[config.mk]
export PLATFORM = asap7
export DESIGN_NAME = upscale2x_seq_flat
export DESIGN_NICKNAME = d
export VERILOG_FILES = /design/src/rtl/upscale2x_seq_if.sv /design/src/rtl/upscale2x_seq.sv /design/src/flat_wrapper.sv
export SDC_FILE = /design/constraint.sdc
export NUM_CORES = 1
export LEC_CHECK = 0
export ABC_CLOCK_PERIOD_IN_PS = 540
export BUFFER_PORTS_ARGS = -buffer_cell BUFx3_ASAP7_75t_R
export CORE_UTILIZATION = 68
export CORNER = TC
export DETAILED_ROUTE_END_ITERATION = 16
export PLACE_DENSITY_LB_ADDON = 0.12
export SETUP_SLACK_MARGIN = 10.0
export SYNTH_ARGS = -nofsm -noshare
export SYNTH_HDL_FRONTEND = slang
export SYNTH_SLANG_ARGS = --single-unit
[constraint.sdc]
# times in ps, capacitances in fF
create_clock -name clk -period 540 [get_ports clk]
set_input_delay 108 -clock clk [delete_from_list [all_inputs] [get_ports clk]]
set_output_delay 108 -clock clk [all_outputs]
set_load 5 [all_outputs]
[src/rtl/upscale2x_seq_if.sv]
// rtl/upscale2x_seq_if.sv - control, input-stream and output-stream signals of the 2x upscaler sequencer
interface upscale2x_seq_if #(
  parameter int DATA_W = 8,
  parameter int CNT_W  = 7
);
  logic              start;
  logic [CNT_W-1:0]  cfg_width;
  logic [CNT_W-1:0]  cfg_height;
  logic              busy;
  logic              done;
  logic              err;
  logic              s_valid;
  logic              s_ready;
  logic [DATA_W-1:0] s_data;
  logic              m_valid;
  logic              m_ready;
  logic [DATA_W-1:0] m_data;
  logic              m_last;
  logic              m_eof;

  modport slave (
    input  start, cfg_width, cfg_height, s_valid, s_data, m_ready,
    output busy, done, err, s_ready, m_valid, m_data, m_last, m_eof
  );

  modport master (
    output start, cfg_width, cfg_height, s_valid, s_data, m_ready,
    input  busy, done, err, s_ready, m_valid, m_data, m_last, m_eof
  );
endinterface

[src/rtl/upscale2x_seq.sv]
// rtl/upscale2x_seq.sv - 2x nearest-neighbour upscaler sequencer with a one-row register line buffer
module upscale2x_seq #(
  parameter int DATA_W = 8,
  parameter int MAX_W  = 64,
  parameter int CNT_W  = 7
) (
  input  logic          clk,
  input  logic          rst,
  upscale2x_seq_if.slave io
);
  localparam int AW = (MAX_W > 1) ? $clog2(MAX_W) : 1;

  typedef enum logic [2:0] {S_IDLE, S_FILL, S_EMIT0, S_EMIT1, S_DONE} state_t;

  state_t            state_q, state_d;
  logic [CNT_W-1:0]  w_q, w_d, h_q, h_d;
  logic [CNT_W-1:0]  col_q, col_d, row_q, row_d;
  logic              dup_q, dup_d;
  logic              err_q, err_d;
  logic [DATA_W-1:0] line_q [MAX_W];
  logic [DATA_W-1:0] line_d [MAX_W];

  logic [AW-1:0] col_idx;
  logic          col_end;
  logic          row_end;
  logic          emit;
  logic          cfg_ok;
  logic          m_last;

  // col never exceeds W-1 <= MAX_W-1, so the low bits always address a real entry
  assign col_idx = col_q[AW-1:0];
  assign col_end = (col_q == w_q - CNT_W'(1));
  assign row_end = (row_q == h_q - CNT_W'(1));
  assign emit    = (state_q == S_EMIT0) || (state_q == S_EMIT1);
  assign cfg_ok  = (io.cfg_width != '0) && (io.cfg_width <= CNT_W'(MAX_W)) &&
                   (io.cfg_height != '0);
  assign m_last  = emit && dup_q && col_end;

  always_comb begin
    state_d = state_q;
    w_d     = w_q;
    h_d     = h_q;
    col_d   = col_q;
    row_d   = row_q;
    dup_d   = dup_q;
    err_d   = 1'b0;
    line_d  = line_q;
    case (state_q)
      S_IDLE: begin
        if (io.start) begin
          if (cfg_ok) begin
            w_d     = io.cfg_width;
            h_d     = io.cfg_height;
            col_d   = '0;
            row_d   = '0;
            dup_d   = 1'b0;
            state_d = S_FILL;
          end else begin
            err_d = 1'b1;
          end
        end
      end
      S_FILL: begin
        if (io.s_valid) begin
          line_d[col_idx] = io.s_data;
          if (col_end) begin
            col_d   = '0;
            state_d = S_EMIT0;
          end else begin
            col_d = col_q + CNT_W'(1);
          end
        end
      end
      S_EMIT0, S_EMIT1: begin
        if (io.m_ready) begin
          dup_d = ~dup_q;
          // the second copy of a pixel advances the column
          if (dup_q) begin
            if (col_end) begin
              col_d = '0;
              if (state_q == S_EMIT0) begin
                state_d = S_EMIT1;
              end else begin
                row_d   = row_q + CNT_W'(1);
                state_d = row_end ? S_DONE : S_FILL;
              end
            end else begin
              col_d = col_q + CNT_W'(1);
            end
          end
        end
      end
      S_DONE:  state_d = S_IDLE;
      default: state_d = S_IDLE;
    endcase
  end

  always_ff @(posedge clk) begin
    if (rst) begin
      state_q <= S_IDLE;
      w_q     <= '0;
      h_q     <= '0;
      col_q   <= '0;
      row_q   <= '0;
      dup_q   <= 1'b0;
      err_q   <= 1'b0;
    end else begin
      state_q <= state_d;
      w_q     <= w_d;
      h_q     <= h_d;
      col_q   <= col_d;
      row_q   <= row_d;
      dup_q   <= dup_d;
      err_q   <= err_d;
    end
  end

  // line buffer contents are intentionally left out of reset
  always_ff @(posedge clk) begin
    line_q <= line_d;
  end

  assign io.busy    = (state_q != S_IDLE) && (state_q != S_DONE);
  assign io.done    = (state_q == S_DONE);
  assign io.err     = err_q;
  assign io.s_ready = (state_q == S_FILL);
  assign io.m_valid = emit;
  assign io.m_data  = emit ? line_q[col_idx] : '0;
  assign io.m_last  = m_last;
  assign io.m_eof   = m_last && (state_q == S_EMIT1) && row_end;
endmodule

[src/flat_wrapper.sv]
// flat-port wrapper written by rule: the top's interface ports become plain ports
module upscale2x_seq_flat 
#(
  parameter int DATA_W = 8,
  parameter int MAX_W  = 64,
  parameter int CNT_W  = 7
)
  (clk, rst, io_start, io_cfg_width, io_cfg_height, io_s_valid, io_s_data, io_m_ready, io_busy, io_done, io_err, io_s_ready, io_m_valid, io_m_data, io_m_last, io_m_eof);
  upscale2x_seq_if #(.DATA_W(DATA_W), .CNT_W(CNT_W)) io_i ();
  input  logic clk;
  input  logic rst;
  input wire logic [$bits(io_i.start)-1:0] io_start;
  input wire logic [$bits(io_i.cfg_width)-1:0] io_cfg_width;
  input wire logic [$bits(io_i.cfg_height)-1:0] io_cfg_height;
  input wire logic [$bits(io_i.s_valid)-1:0] io_s_valid;
  input wire logic [$bits(io_i.s_data)-1:0] io_s_data;
  input wire logic [$bits(io_i.m_ready)-1:0] io_m_ready;
  output wire logic [$bits(io_i.busy)-1:0] io_busy;
  output wire logic [$bits(io_i.done)-1:0] io_done;
  output wire logic [$bits(io_i.err)-1:0] io_err;
  output wire logic [$bits(io_i.s_ready)-1:0] io_s_ready;
  output wire logic [$bits(io_i.m_valid)-1:0] io_m_valid;
  output wire logic [$bits(io_i.m_data)-1:0] io_m_data;
  output wire logic [$bits(io_i.m_last)-1:0] io_m_last;
  output wire logic [$bits(io_i.m_eof)-1:0] io_m_eof;
  assign io_i.start = io_start;
  assign io_i.cfg_width = io_cfg_width;
  assign io_i.cfg_height = io_cfg_height;
  assign io_i.s_valid = io_s_valid;
  assign io_i.s_data = io_s_data;
  assign io_i.m_ready = io_m_ready;
  assign io_busy = io_i.busy;
  assign io_done = io_i.done;
  assign io_err = io_i.err;
  assign io_s_ready = io_i.s_ready;
  assign io_m_valid = io_i.m_valid;
  assign io_m_data = io_i.m_data;
  assign io_m_last = io_i.m_last;
  assign io_m_eof = io_i.m_eof;
  upscale2x_seq #(.DATA_W(DATA_W), .MAX_W(MAX_W), .CNT_W(CNT_W)) u_core (.clk(clk), .rst(rst), .io(io_i));
endmodule
==> out/qor.yml, run 1 <==
timing:
  fin_crit_sh: 1.167
  tightestPinTransition_ps: 264.4
  hold_viol: 0
  rsz0062_at_grt: "yes"
  slew_headroom: 0.1737
  layout_min_cycle_time_ps: 630.2
  fin_ws_ps: -90.22
  clock.fmax_ghz: 1.587
  setup_viol: 10
  slew_viol_final: 0
  whs_ps: 19.76
  fin_tns_setup_ps: -574.0
  fin_skew_ps: 12.91
worst_setup_path:
  crit_top_cell: "AO32x1"
  cpMaxStageDelayCell: "OA211x2"
  crit_type: "reg2out"
  startpoint_type: "flop"
  arrival_ps: 522
  cp_max_fo: 75
  cp.required_ps: 432
  slowest_delay_ps: 104
  crit_chain: "BUFx6f > OA211x2 > AOI22x1 > AO32x1 > AO21x1 > AO32x1 > BUFx3"
  end_kind: "output port"
cts:
  clockBufferDepth: 3
  clk_pin_slew_worst_paths_ps: 20
  cts_hold_buf: 0
  cts.htree.levels: 1
  cts_inserted_buffers: 29
  cts_tree: "done"
  insertion_delay_ps: 103
  clock_sinks: 545
  cts_root_buf: "BUFx8"
detailed_routing:
  routed_wl_mm: 8.664
  drc: 0
  wl_m4_mm: 1.276
  wl_m2_mm: 3.108
  route.vias.total: 26271
  wl_m3_mm: 4.082
  drtAntennaViolNets: 0
  wl_per_cell_um: 2.930
  vias_per_cell: 8.884
  firstDrtPassIters: 4
  first_iter_violations: 706
synth:
  ys_warn_count: 1
  yosysSeqAreaShare: 0.4195
  yosys_register_bits: 545
  syn-cell-area_sq_um: 378.8
  yosys.area_share.simple: 0.2221
  syn_avg_cell_area_sq_um: 0.1310
  syn_nets: 2919
  yosys.area_share.xor_xnor: 0.006773
  synthAdderAreaFrac: 0
  synth_comb_area_leader: "compound AO/OA/AOI/OAI gates"
  synth_compound_area_frac: 0.2667
  synth_cell_type_count: 44
  syn_inst: 2892
run:
  cap_violations: 0
floorplan:
  io_pins: 42
  coreArea_sq_um: 553.0
  die_w_um: 25.60
  initial_core_util: 0.6850
  dieArea_sq_um: 655.5
  die_y_um: 25.60
  rows: 87
power:
  irDropWorstVdd_v: 0.003045
  p_per_area_nw_per_um2: 6376
  cellLeakagePower_nw: 408.6
finish:
  antenna_cells: 0
  drive_gt1_frac: 0.2501
  fin_nets: 2788
  seq_area_sq_um: 159.0
  fillCellCount: 2757
  final_cell_mix: "AO21x1 (550), DFFHQNx1 (541), NOR2x1 (473)"
  syn2layout_area_growth_pct: 2.267
  multi_input_area_sq_um: 188.7
  finalCoreUtilization: 0.7005
  mostFrequentLayoutCell: "AO21x1"
global_route:
  grt_pass1_vias: 22633
  grt_pass1_wl_mm: 12.86
  grt_usage: 0.1558
  grt_max_degree: 76
  grt_overflow: 0
placed_design:
  gp_congestion: 0.5968
  dpl.hpwl_mm: 5.253
  port_buffers: 41
run_status:
  status: "complete, but fails checks"
  violations: "setup timing"
min_path:
  min_path_type: "in2reg"
## cells in the mapped netlist
master | count | area, sq um
AO21x1 | 550 | 48.11
DFFHQNx1 | 545 | 158.9
NOR2x1 | 474 | 41.47
BUFx2 | 181 | 13.19
INVx1 | 123 | 5.380
OA211x2 | 121 | 14.11
NAND2x1 | 118 | 10.32
AND3x1 | 106 | 9.273
AND2x2 | 104 | 9.098
OA21x2 | 86 | 8.777
BUFx3 | 73 | 6.386
OR2x2 | 62 | 5.424
OR3x1 | 37 | 3.237
OA22x2 | 33 | 4.811
AO221x1 | 32 | 4.666
AO21x2 | 28 | 2.858
OA222x2 | 26 | 4.549
BUFx6f | 22 | 3.208
OAI21x1 | 22 | 2.566
AO32x1 | 18 | 2.100
AND4x1 | 14 | 1.429
BUFx12f | 14 | 3.674
AOI21x1 | 13 | 1.516
OR4x1 | 11 | 1.123
AND2x4 | 9 | 1.312
AOI221x1 | 9 | 1.837
XOR2x2 | 9 | 1.443
OAI22x1 | 7 | 1.021
XNOR2x2 | 7 | 1.123
AOI211x1 | 6 | 1.050
AOI22x1 | 5 | 0.7290
AND5x1 | 4 | 0.4666
AO222x2 | 4 | 0.6998
NOR3x1 | 4 | 0.6415
OA31x2 | 3 | 0.6561
AND3x2 | 2 | 0.2041
AO31x2 | 2 | 0.4666
INVx2 | 2 | 0.1166
AO211x2 | 1 | 0.2333
AO22x1 | 1 | 0.1312
BUFx4f | 1 | 0.1166
INVx4 | 1 | 0.08748
NAND3x1 | 1 | 0.1604
OA33x2 | 1 | 0.1458
## worst max-delay path: cells and delay by family, from the launching register on
kind / cells / cell delay, ps
flops: 1 / 65
buf+inv: 2 / 63
compound gates: 5 / 212
## final timing paths
kind                                          from  cells past startpoint  slack [ps]            endpoint
worst max-delay path               u_core.col_q[2]                      7         -90        io_m_data[1]
worst max register to register   u_core.state_q[0]                      7          82  u_core.line_q[149]
worst min register to register  u_core.line_q[234]                      2          65  u_core.line_q[234]
worst min-delay path                      io_start                      2          20       u_core.io.err
## sequential cells by signal (all words and copies together), names as in the netlist
register,cells
u_core.col_q,7
u_core.dup_q,1
u_core.h_q,7
u_core.io.err,1
u_core.line_q,512
u_core.row_q,7
u_core.state_q,3
u_core.w_q,7
## metal layers
layer / vias up / share of wire / GRT usage
M3: 2149 / 0.47 / 0.3116
M5: 2 / 0.022 / 0.02327
M2: 14382 / 0.36 / 0.3899
M1: 9587 / - / -
M6: 0 / 0.00046 / 0
M7: - / 0 / 0
M4: 151 / 0.15 / 0.03456
## through the flow
stage                     setup slack [ps]  instance area [sq um]  total power (W)  cells
after floorplan                      112.0                  378.8         0.001564   2892
after global placement               35.87                  367.4         0.001607   2871
after detailed placement             37.56                  367.4         0.001609   2871
after CTS                           -45.78                  385.9         0.002466   2948
after global routing                -62.35                  387.4         0.002509   2957
final                               -90.22                  387.4         0.002470   2957
## cells by family (layout without fill, tap and decap cells)
group | after synthesis | in the layout
compound gates | 968 | 968
buf+inv | 417 | 308
xor+xnor | 16 | 16
simple gates | 946 | 946
flops | 545 | 545
## power by group
part           switching [W]  internal (W)
sequential         0.0000251       0.00124
combinational       0.000151      0.000162
clock               0.000420      0.000470
## what timing repair did
item / CTS / global route
pin swaps: 8 / 10
setup buffers: 15 / 9
endpoints found under the setup margin: 10 / 10
cloned: 9 / 0
resized for setup: 68 / 14
## final cells by class
| cell class | instances | area share |
|---|---|---|
| clock inverters | 7 | 0.002183 |
| flip-flops and latches | 545 | 0.4104 |
| well taps | 174 | 0.01310 |
| repair buffers | 129 | 0.04170 |
| multi-input cells | 1930 | 0.4870 |
| clock buffers | 46 | 0.03093 |
| inverters | 126 | 0.01471 |
(Power assumes the default switching activity.)
==> run 2, diff against run 1 <==
Settings changed: RECOVER_POWER set to 25.
==> run 2 against run 1 <==
The run still ends with setup timing unresolved. Total power about the same. Routed wire length hardly changed. Flip-flop and latch count stayed put. First-iteration DRC count rose by 0.28%. Sequential share of layout area up 0.10 points. Highest routed layer unchanged. Clock skew rose by 1.7 ps. Utilization fell by 0.17 points. Largest power group unchanged. Setup slack got worse by 2.3 ps. Maximum frequency decreased by 0.36%. Final cell count unchanged.
==> out/qor.yml, run 2 (synthesis results as in run 1) <==
run_status:
  status: "complete, but fails checks"
  violations: "setup timing"
worst_setup_path:
  r2r_start: "u_core.state_q[0]"
  ff2ff_setup_slack_ps: 74
  cp_max_fo: 75
  reg2reg_depth: 7
  crit_chain: "BUFx6f > OA211x2 > AOI22x1 > AO32x1 > AO21x1 > AO32x1 > BUFx3"
  cp-startpoint: "u_core.col_q[2]"
  rr_endpoint: "u_core.line_q[252]"
  slowest_delay_ps: 106
  cpMaxStageDelayCell: "OA211x2"
  crit_family: "compound AO/OA/AOI/OAI gates"
  arrival_ps: 524
  worst-path-buf-inv: 2
  cp.required_ps: 432
  crit_top_cell: "AO32x1"
  endpoint: "io_m_data[1]"
  end_kind: "output port"
  startpoint_type: "flop"
  critical_path_depth: 7
  crit_type: "reg2out"
finish:
  fin_nets: 2788
  syn2layout_area_growth_pct: 2.017
  antenna_cells: 0
  drive_gt1_frac: 0.2490
  regMostFlops: "u_core.line_q"
  largest_reg_flops: 512
  final_cell_mix: "AO21x1 (550), DFFHQNx1 (541), NOR2x1 (473)"
  mostFrequentLayoutCell: "AO21x1"
  stdcell_area_sq_um: 386.5
detailed_routing:
  drc: 0
  firstDrtPassIters: 4
  vias_per_cell: 8.846
  drtAntennaViolNets: 0
  wl_m2_mm: 3.106
  wl_m4_mm: 1.282
  wl_m3_mm: 4.076
  first_iter_violations: 708
  routed_wl_mm: 8.658
  route.vias.total: 26158
  wl_per_cell_um: 2.928
timing:
  whs_ps: 18.35
  tightestPinTransition_ps: 274.3
  layout_min_cycle_time_ps: 632.5
  slew_headroom: 0.1429
  hold_viol: 0
  fin_tns_setup_ps: -638.3
  fin_skew_ps: 14.65
  clock.fmax_ghz: 1.581
  fin_ws_ps: -92.48
  setup_viol: 10
  rsz0062_at_grt: "yes"
  slew_viol_final: 0
  fin_crit_sh: 1.171
placed_design:
  gp_congestion: 0.5968
  dpl.hpwl_mm: 5.253
  dp_slack_ps: 37.56
  port_buffers: 41
  place_area_sq_um: 367.4
floorplan:
  dieArea_sq_um: 655.5
  die_y_um: 25.60
  rows: 87
  initial_core_util: 0.6850
  coreArea_sq_um: 553.0
  die_w_um: 25.60
  io_pins: 42
power:
  cellLeakagePower_nw: 405.9
  power_w: 0.002469
  irDropWorstVdd_v: 0.003060
  p_per_area_nw_per_um2: 6390
cts:
  cts_tree: "done"
  cts_root_buf: "BUFx8"
  cts.htree.levels: 1
  clockBufferDepth: 3
  clock_sinks: 545
  cts_hold_buf: 0
  cts_inserted_buffers: 29
  clk_pin_slew_worst_paths_ps: 21
  insertion_delay_ps: 104
global_route:
  grt_usage: 0.1558
  grt_pass1_wl_mm: 12.86
  grt_max_degree: 76
  grt_overflow: 0
  grt_pass1_vias: 22633
min_path:
  min_path_type: "in2reg"
run:
  cap_violations: 0
run 2: how the worst min path moves through the flow:
stage | startpoint | to | cells after the start | slack [ps]
after detailed placement | u_core.line_q[239] | u_core.line_q[239] | 2 | 65
after CTS | io_start | u_core.io.err | 2 | 18
final | io_start | u_core.io.err | 2 | 18
after global placement | u_core.line_q[172] | u_core.line_q[172] | 2 | 65
after floorplan | u_core.line_q[168] | u_core.line_q[168] | 2 | 63
after global routing | io_start | u_core.io.err | 2 | 14
run 2: layer usage:
layer | part of all wire | global-route usage | vias up
M1 | - | - | 9587
M2 | 0.36 | 0.3899 | 14189
M3 | 0.47 | 0.3116 | 2224
M4 | 0.15 | 0.03456 | 154
M5 | 0.022 | 0.02327 | 4
M6 | 0.00012 | 0 | 0
M7 | 0 | 0 | -
run 2: worst register-to-register path, delay by kind of cell (launching register included):
kind                   cells  stage delay, ps
flip-flops                 1              82
AO/OA/AOI/OAI              1              27
AND/OR/NAND/NOR            5             325
buffers and inverters      1              17
run 2: metrics by stage:
step / util / std cells
floorplan: - / 2892
global route: 0.6988 / 2957
CTS: 0.6978 / 2948
global placement: 0.6643 / 2871
detailed placement: 0.6643 / 2871
finish: 0.6988 / 2957
run 2: report_power, final:
group          internal (W)  total [W]  switching (W)  leakage (nW)
clock              0.000470   0.000890       0.000420          19.2
sequential          0.00124    0.00127      0.0000252           116
combinational      0.000162   0.000313       0.000151           270
run 2: cell type report:
| cell class | count | area [sq um] |
|---|---|---|
| inverters | 126 | 5.686 |
| well taps | 174 | 5.074 |
| multi-input cells | 1930 | 188.1 |
| flip-flops and latches | 545 | 159.0 |
| fillers | 2781 | 166.6 |
| clock inverters | 7 | 0.8456 |
| repair buffers | 129 | 15.78 |
| clock buffers | 46 | 11.98 |
run 2: repair_timing:
action,CTS,global route
setup buffers,15,9
pin swaps,8,10
setup endpoints to repair,10,10
resized for setup,68,14
cloned,9,0
==> run 3, diff against run 2 <==
Settings changed: TNS_END_PERCENT set to 50.
==> run 3 against run 2 <==
The run still ends with setup timing unresolved. Flip-flop and latch count unchanged. Worst hold slack barely moved. Clock skew down 0.79 ps. Routed wire length decreased by 0.38%. Utilization decreased by 0.35 points. Via count up 0.14%. Highest routed layer unchanged.
==> out/qor.yml, run 3 (synthesis results as in run 1) <==
floorplan:
  dieArea_sq_um: 655.5
  initial_core_util: 0.6850
  io_pins: 42
  rows: 87
  die_w_um: 25.60
  die_y_um: 25.60
  coreArea_sq_um: 553.0
global_route:
  grt_max_degree: 76
  grt_overflow: 0
  grt_usage: 0.1554
  grt_pass1_vias: 22551
  grt_pass1_wl_mm: 12.83
detailed_routing:
  first_iter_violations: 738
  drc: 0
  wl_per_cell_um: 2.931
  route.vias.total: 26194
  vias_per_cell: 8.900
  routed_wl_mm: 8.625
  firstDrtPassIters: 4
  drtAntennaViolNets: 0
worst_setup_path:
  startpoint_type: "flop"
  slowest_delay_ps: 98
  reg2reg_depth: 7
  arrival_ps: 512
  crit_chain: "BUFx6f > OA211x2 > AOI22x1 > AO32x1 > AO21x1 > AO32x1 > BUFx3"
  crit_top_cell: "AO32x1"
  worst-path-buf-inv: 2
  cp-startpoint: "u_core.col_q[2]"
  cp.required_ps: 432
  r2r_start: "u_core.state_q[0]"
  ff2ff_setup_slack_ps: 70
  rr_endpoint: "u_core.line_q[253]"
  crit_type: "reg2out"
  cp_max_fo: 75
  cpMaxStageDelayCell: "OA211x2"
  critical_path_depth: 7
  crit_family: "compound AO/OA/AOI/OAI gates"
  end_kind: "output port"
power:
  cellLeakagePower_nw: 401.2
  irDropWorstVdd_v: 0.003053
  p_per_area_nw_per_um2: 6417
min_path:
  worstHoldStart: "io_start"
  holdPathEnd: "u_core.io.err"
  whs_path_depth: 2
  min_path_type: "in2reg"
finish:
  mostFrequentLayoutCell: "AO21x1"
  final_cell_mix: "AO21x1 (550), DFFHQNx1 (541), NOR2x1 (473)"
  regMostFlops: "u_core.line_q"
  syn2layout_area_growth_pct: 1.505
  drive_gt1_frac: 0.2449
  antenna_cells: 0
  largest_reg_flops: 512
  fin_nets: 2774
cts:
  clk_pin_slew_worst_paths_ps: 21
  cts_tree: "done"
  cts_inserted_buffers: 29
  insertion_delay_ps: 103
  clockBufferDepth: 3
  cts_hold_buf: 0
  cts_root_buf: "BUFx8"
  cts.htree.levels: 1
  clock_sinks: 545
timing:
  fin_tns_setup_ps: -545.8
  whs_ps: 18.35
  layout_min_cycle_time_ps: 620.3
  setup_viol: 10
  fin_ws_ps: -80.33
  slew_headroom: 0.1324
  tightestPinTransition_ps: 277.6
  rsz0062_at_grt: "yes"
  fin_skew_ps: 13.86
  clock.fmax_ghz: 1.612
  fin_crit_sh: 1.149
  hold_viol: 0
  slew_viol_final: 0
run:
  cap_violations: 0
placed_design:
  gp_congestion: 0.5968
  port_buffers: 41
  dpl.hpwl_mm: 5.253
run_status:
  status: "complete, but fails checks"
  violations: "setup timing"
## run 3: area by class of cell
class	instances	area [sq um]
inverter	126	5.686
timing repair buffer	115	14.11
sequential	545	159.0
clock buffer	46	11.98
clock inverter	7	0.8456
multi-input combinational	1930	187.8
tap	174	5.074
fill	2786	168.5
## run 3: worst max-delay path by stage
stage	to	slack [ps]
floorplan	io_m_data[2]	112
global placement	io_m_data[6]	36
detailed placement	io_m_data[6]	38
CTS	io_m_data[2]	-45
global route	io_m_data[4]	-62
finish	io_m_data[1]	-80
## run 3: metrics by stage
step,setup WS (ps),utilization,area (sq um),power (W),cells
final,-80.33,0.6953,384.5,0.002468,2943
after floorplan,112.0,-,378.8,0.001564,2892
after CTS,-45.24,0.6960,384.9,0.002464,2941
after detailed placement,37.56,0.6643,367.4,0.001609,2871
after global routing,-62.34,0.6953,384.5,0.002506,2943
after global placement,35.87,0.6643,367.4,0.001607,2871
## run 3: per-layer routing
layer	share of wire	vias up	wire length, um	track usage
M2	0.36	14297	3100	0.3903
M5	0.021	2	184	0.02308
M4	0.15	149	1272	0.03426
M3	0.47	2187	4054	0.3101
M7	0	-	0	0
M6	0.0014	0	12	0
M1	-	9559	-	-
## run 3: power breakdown
group / internal (W) / switching, W / total (W)
clock: 0.000470 / 0.000420 / 0.000890
sequential: 0.00124 / 0.0000246 / 0.00127
combinational: 0.000160 / 0.000151 / 0.000311
## run 3: repair_timing
item | 4_1_cts | 5_1_grt
gates cloned | 8 | 0
resized for setup | 59 | 6
pin swaps | 4 | 6
setup endpoints to repair | 10 | 10
setup buffers | 9 | 2
endpoints found under the hold margin | 0 | 0
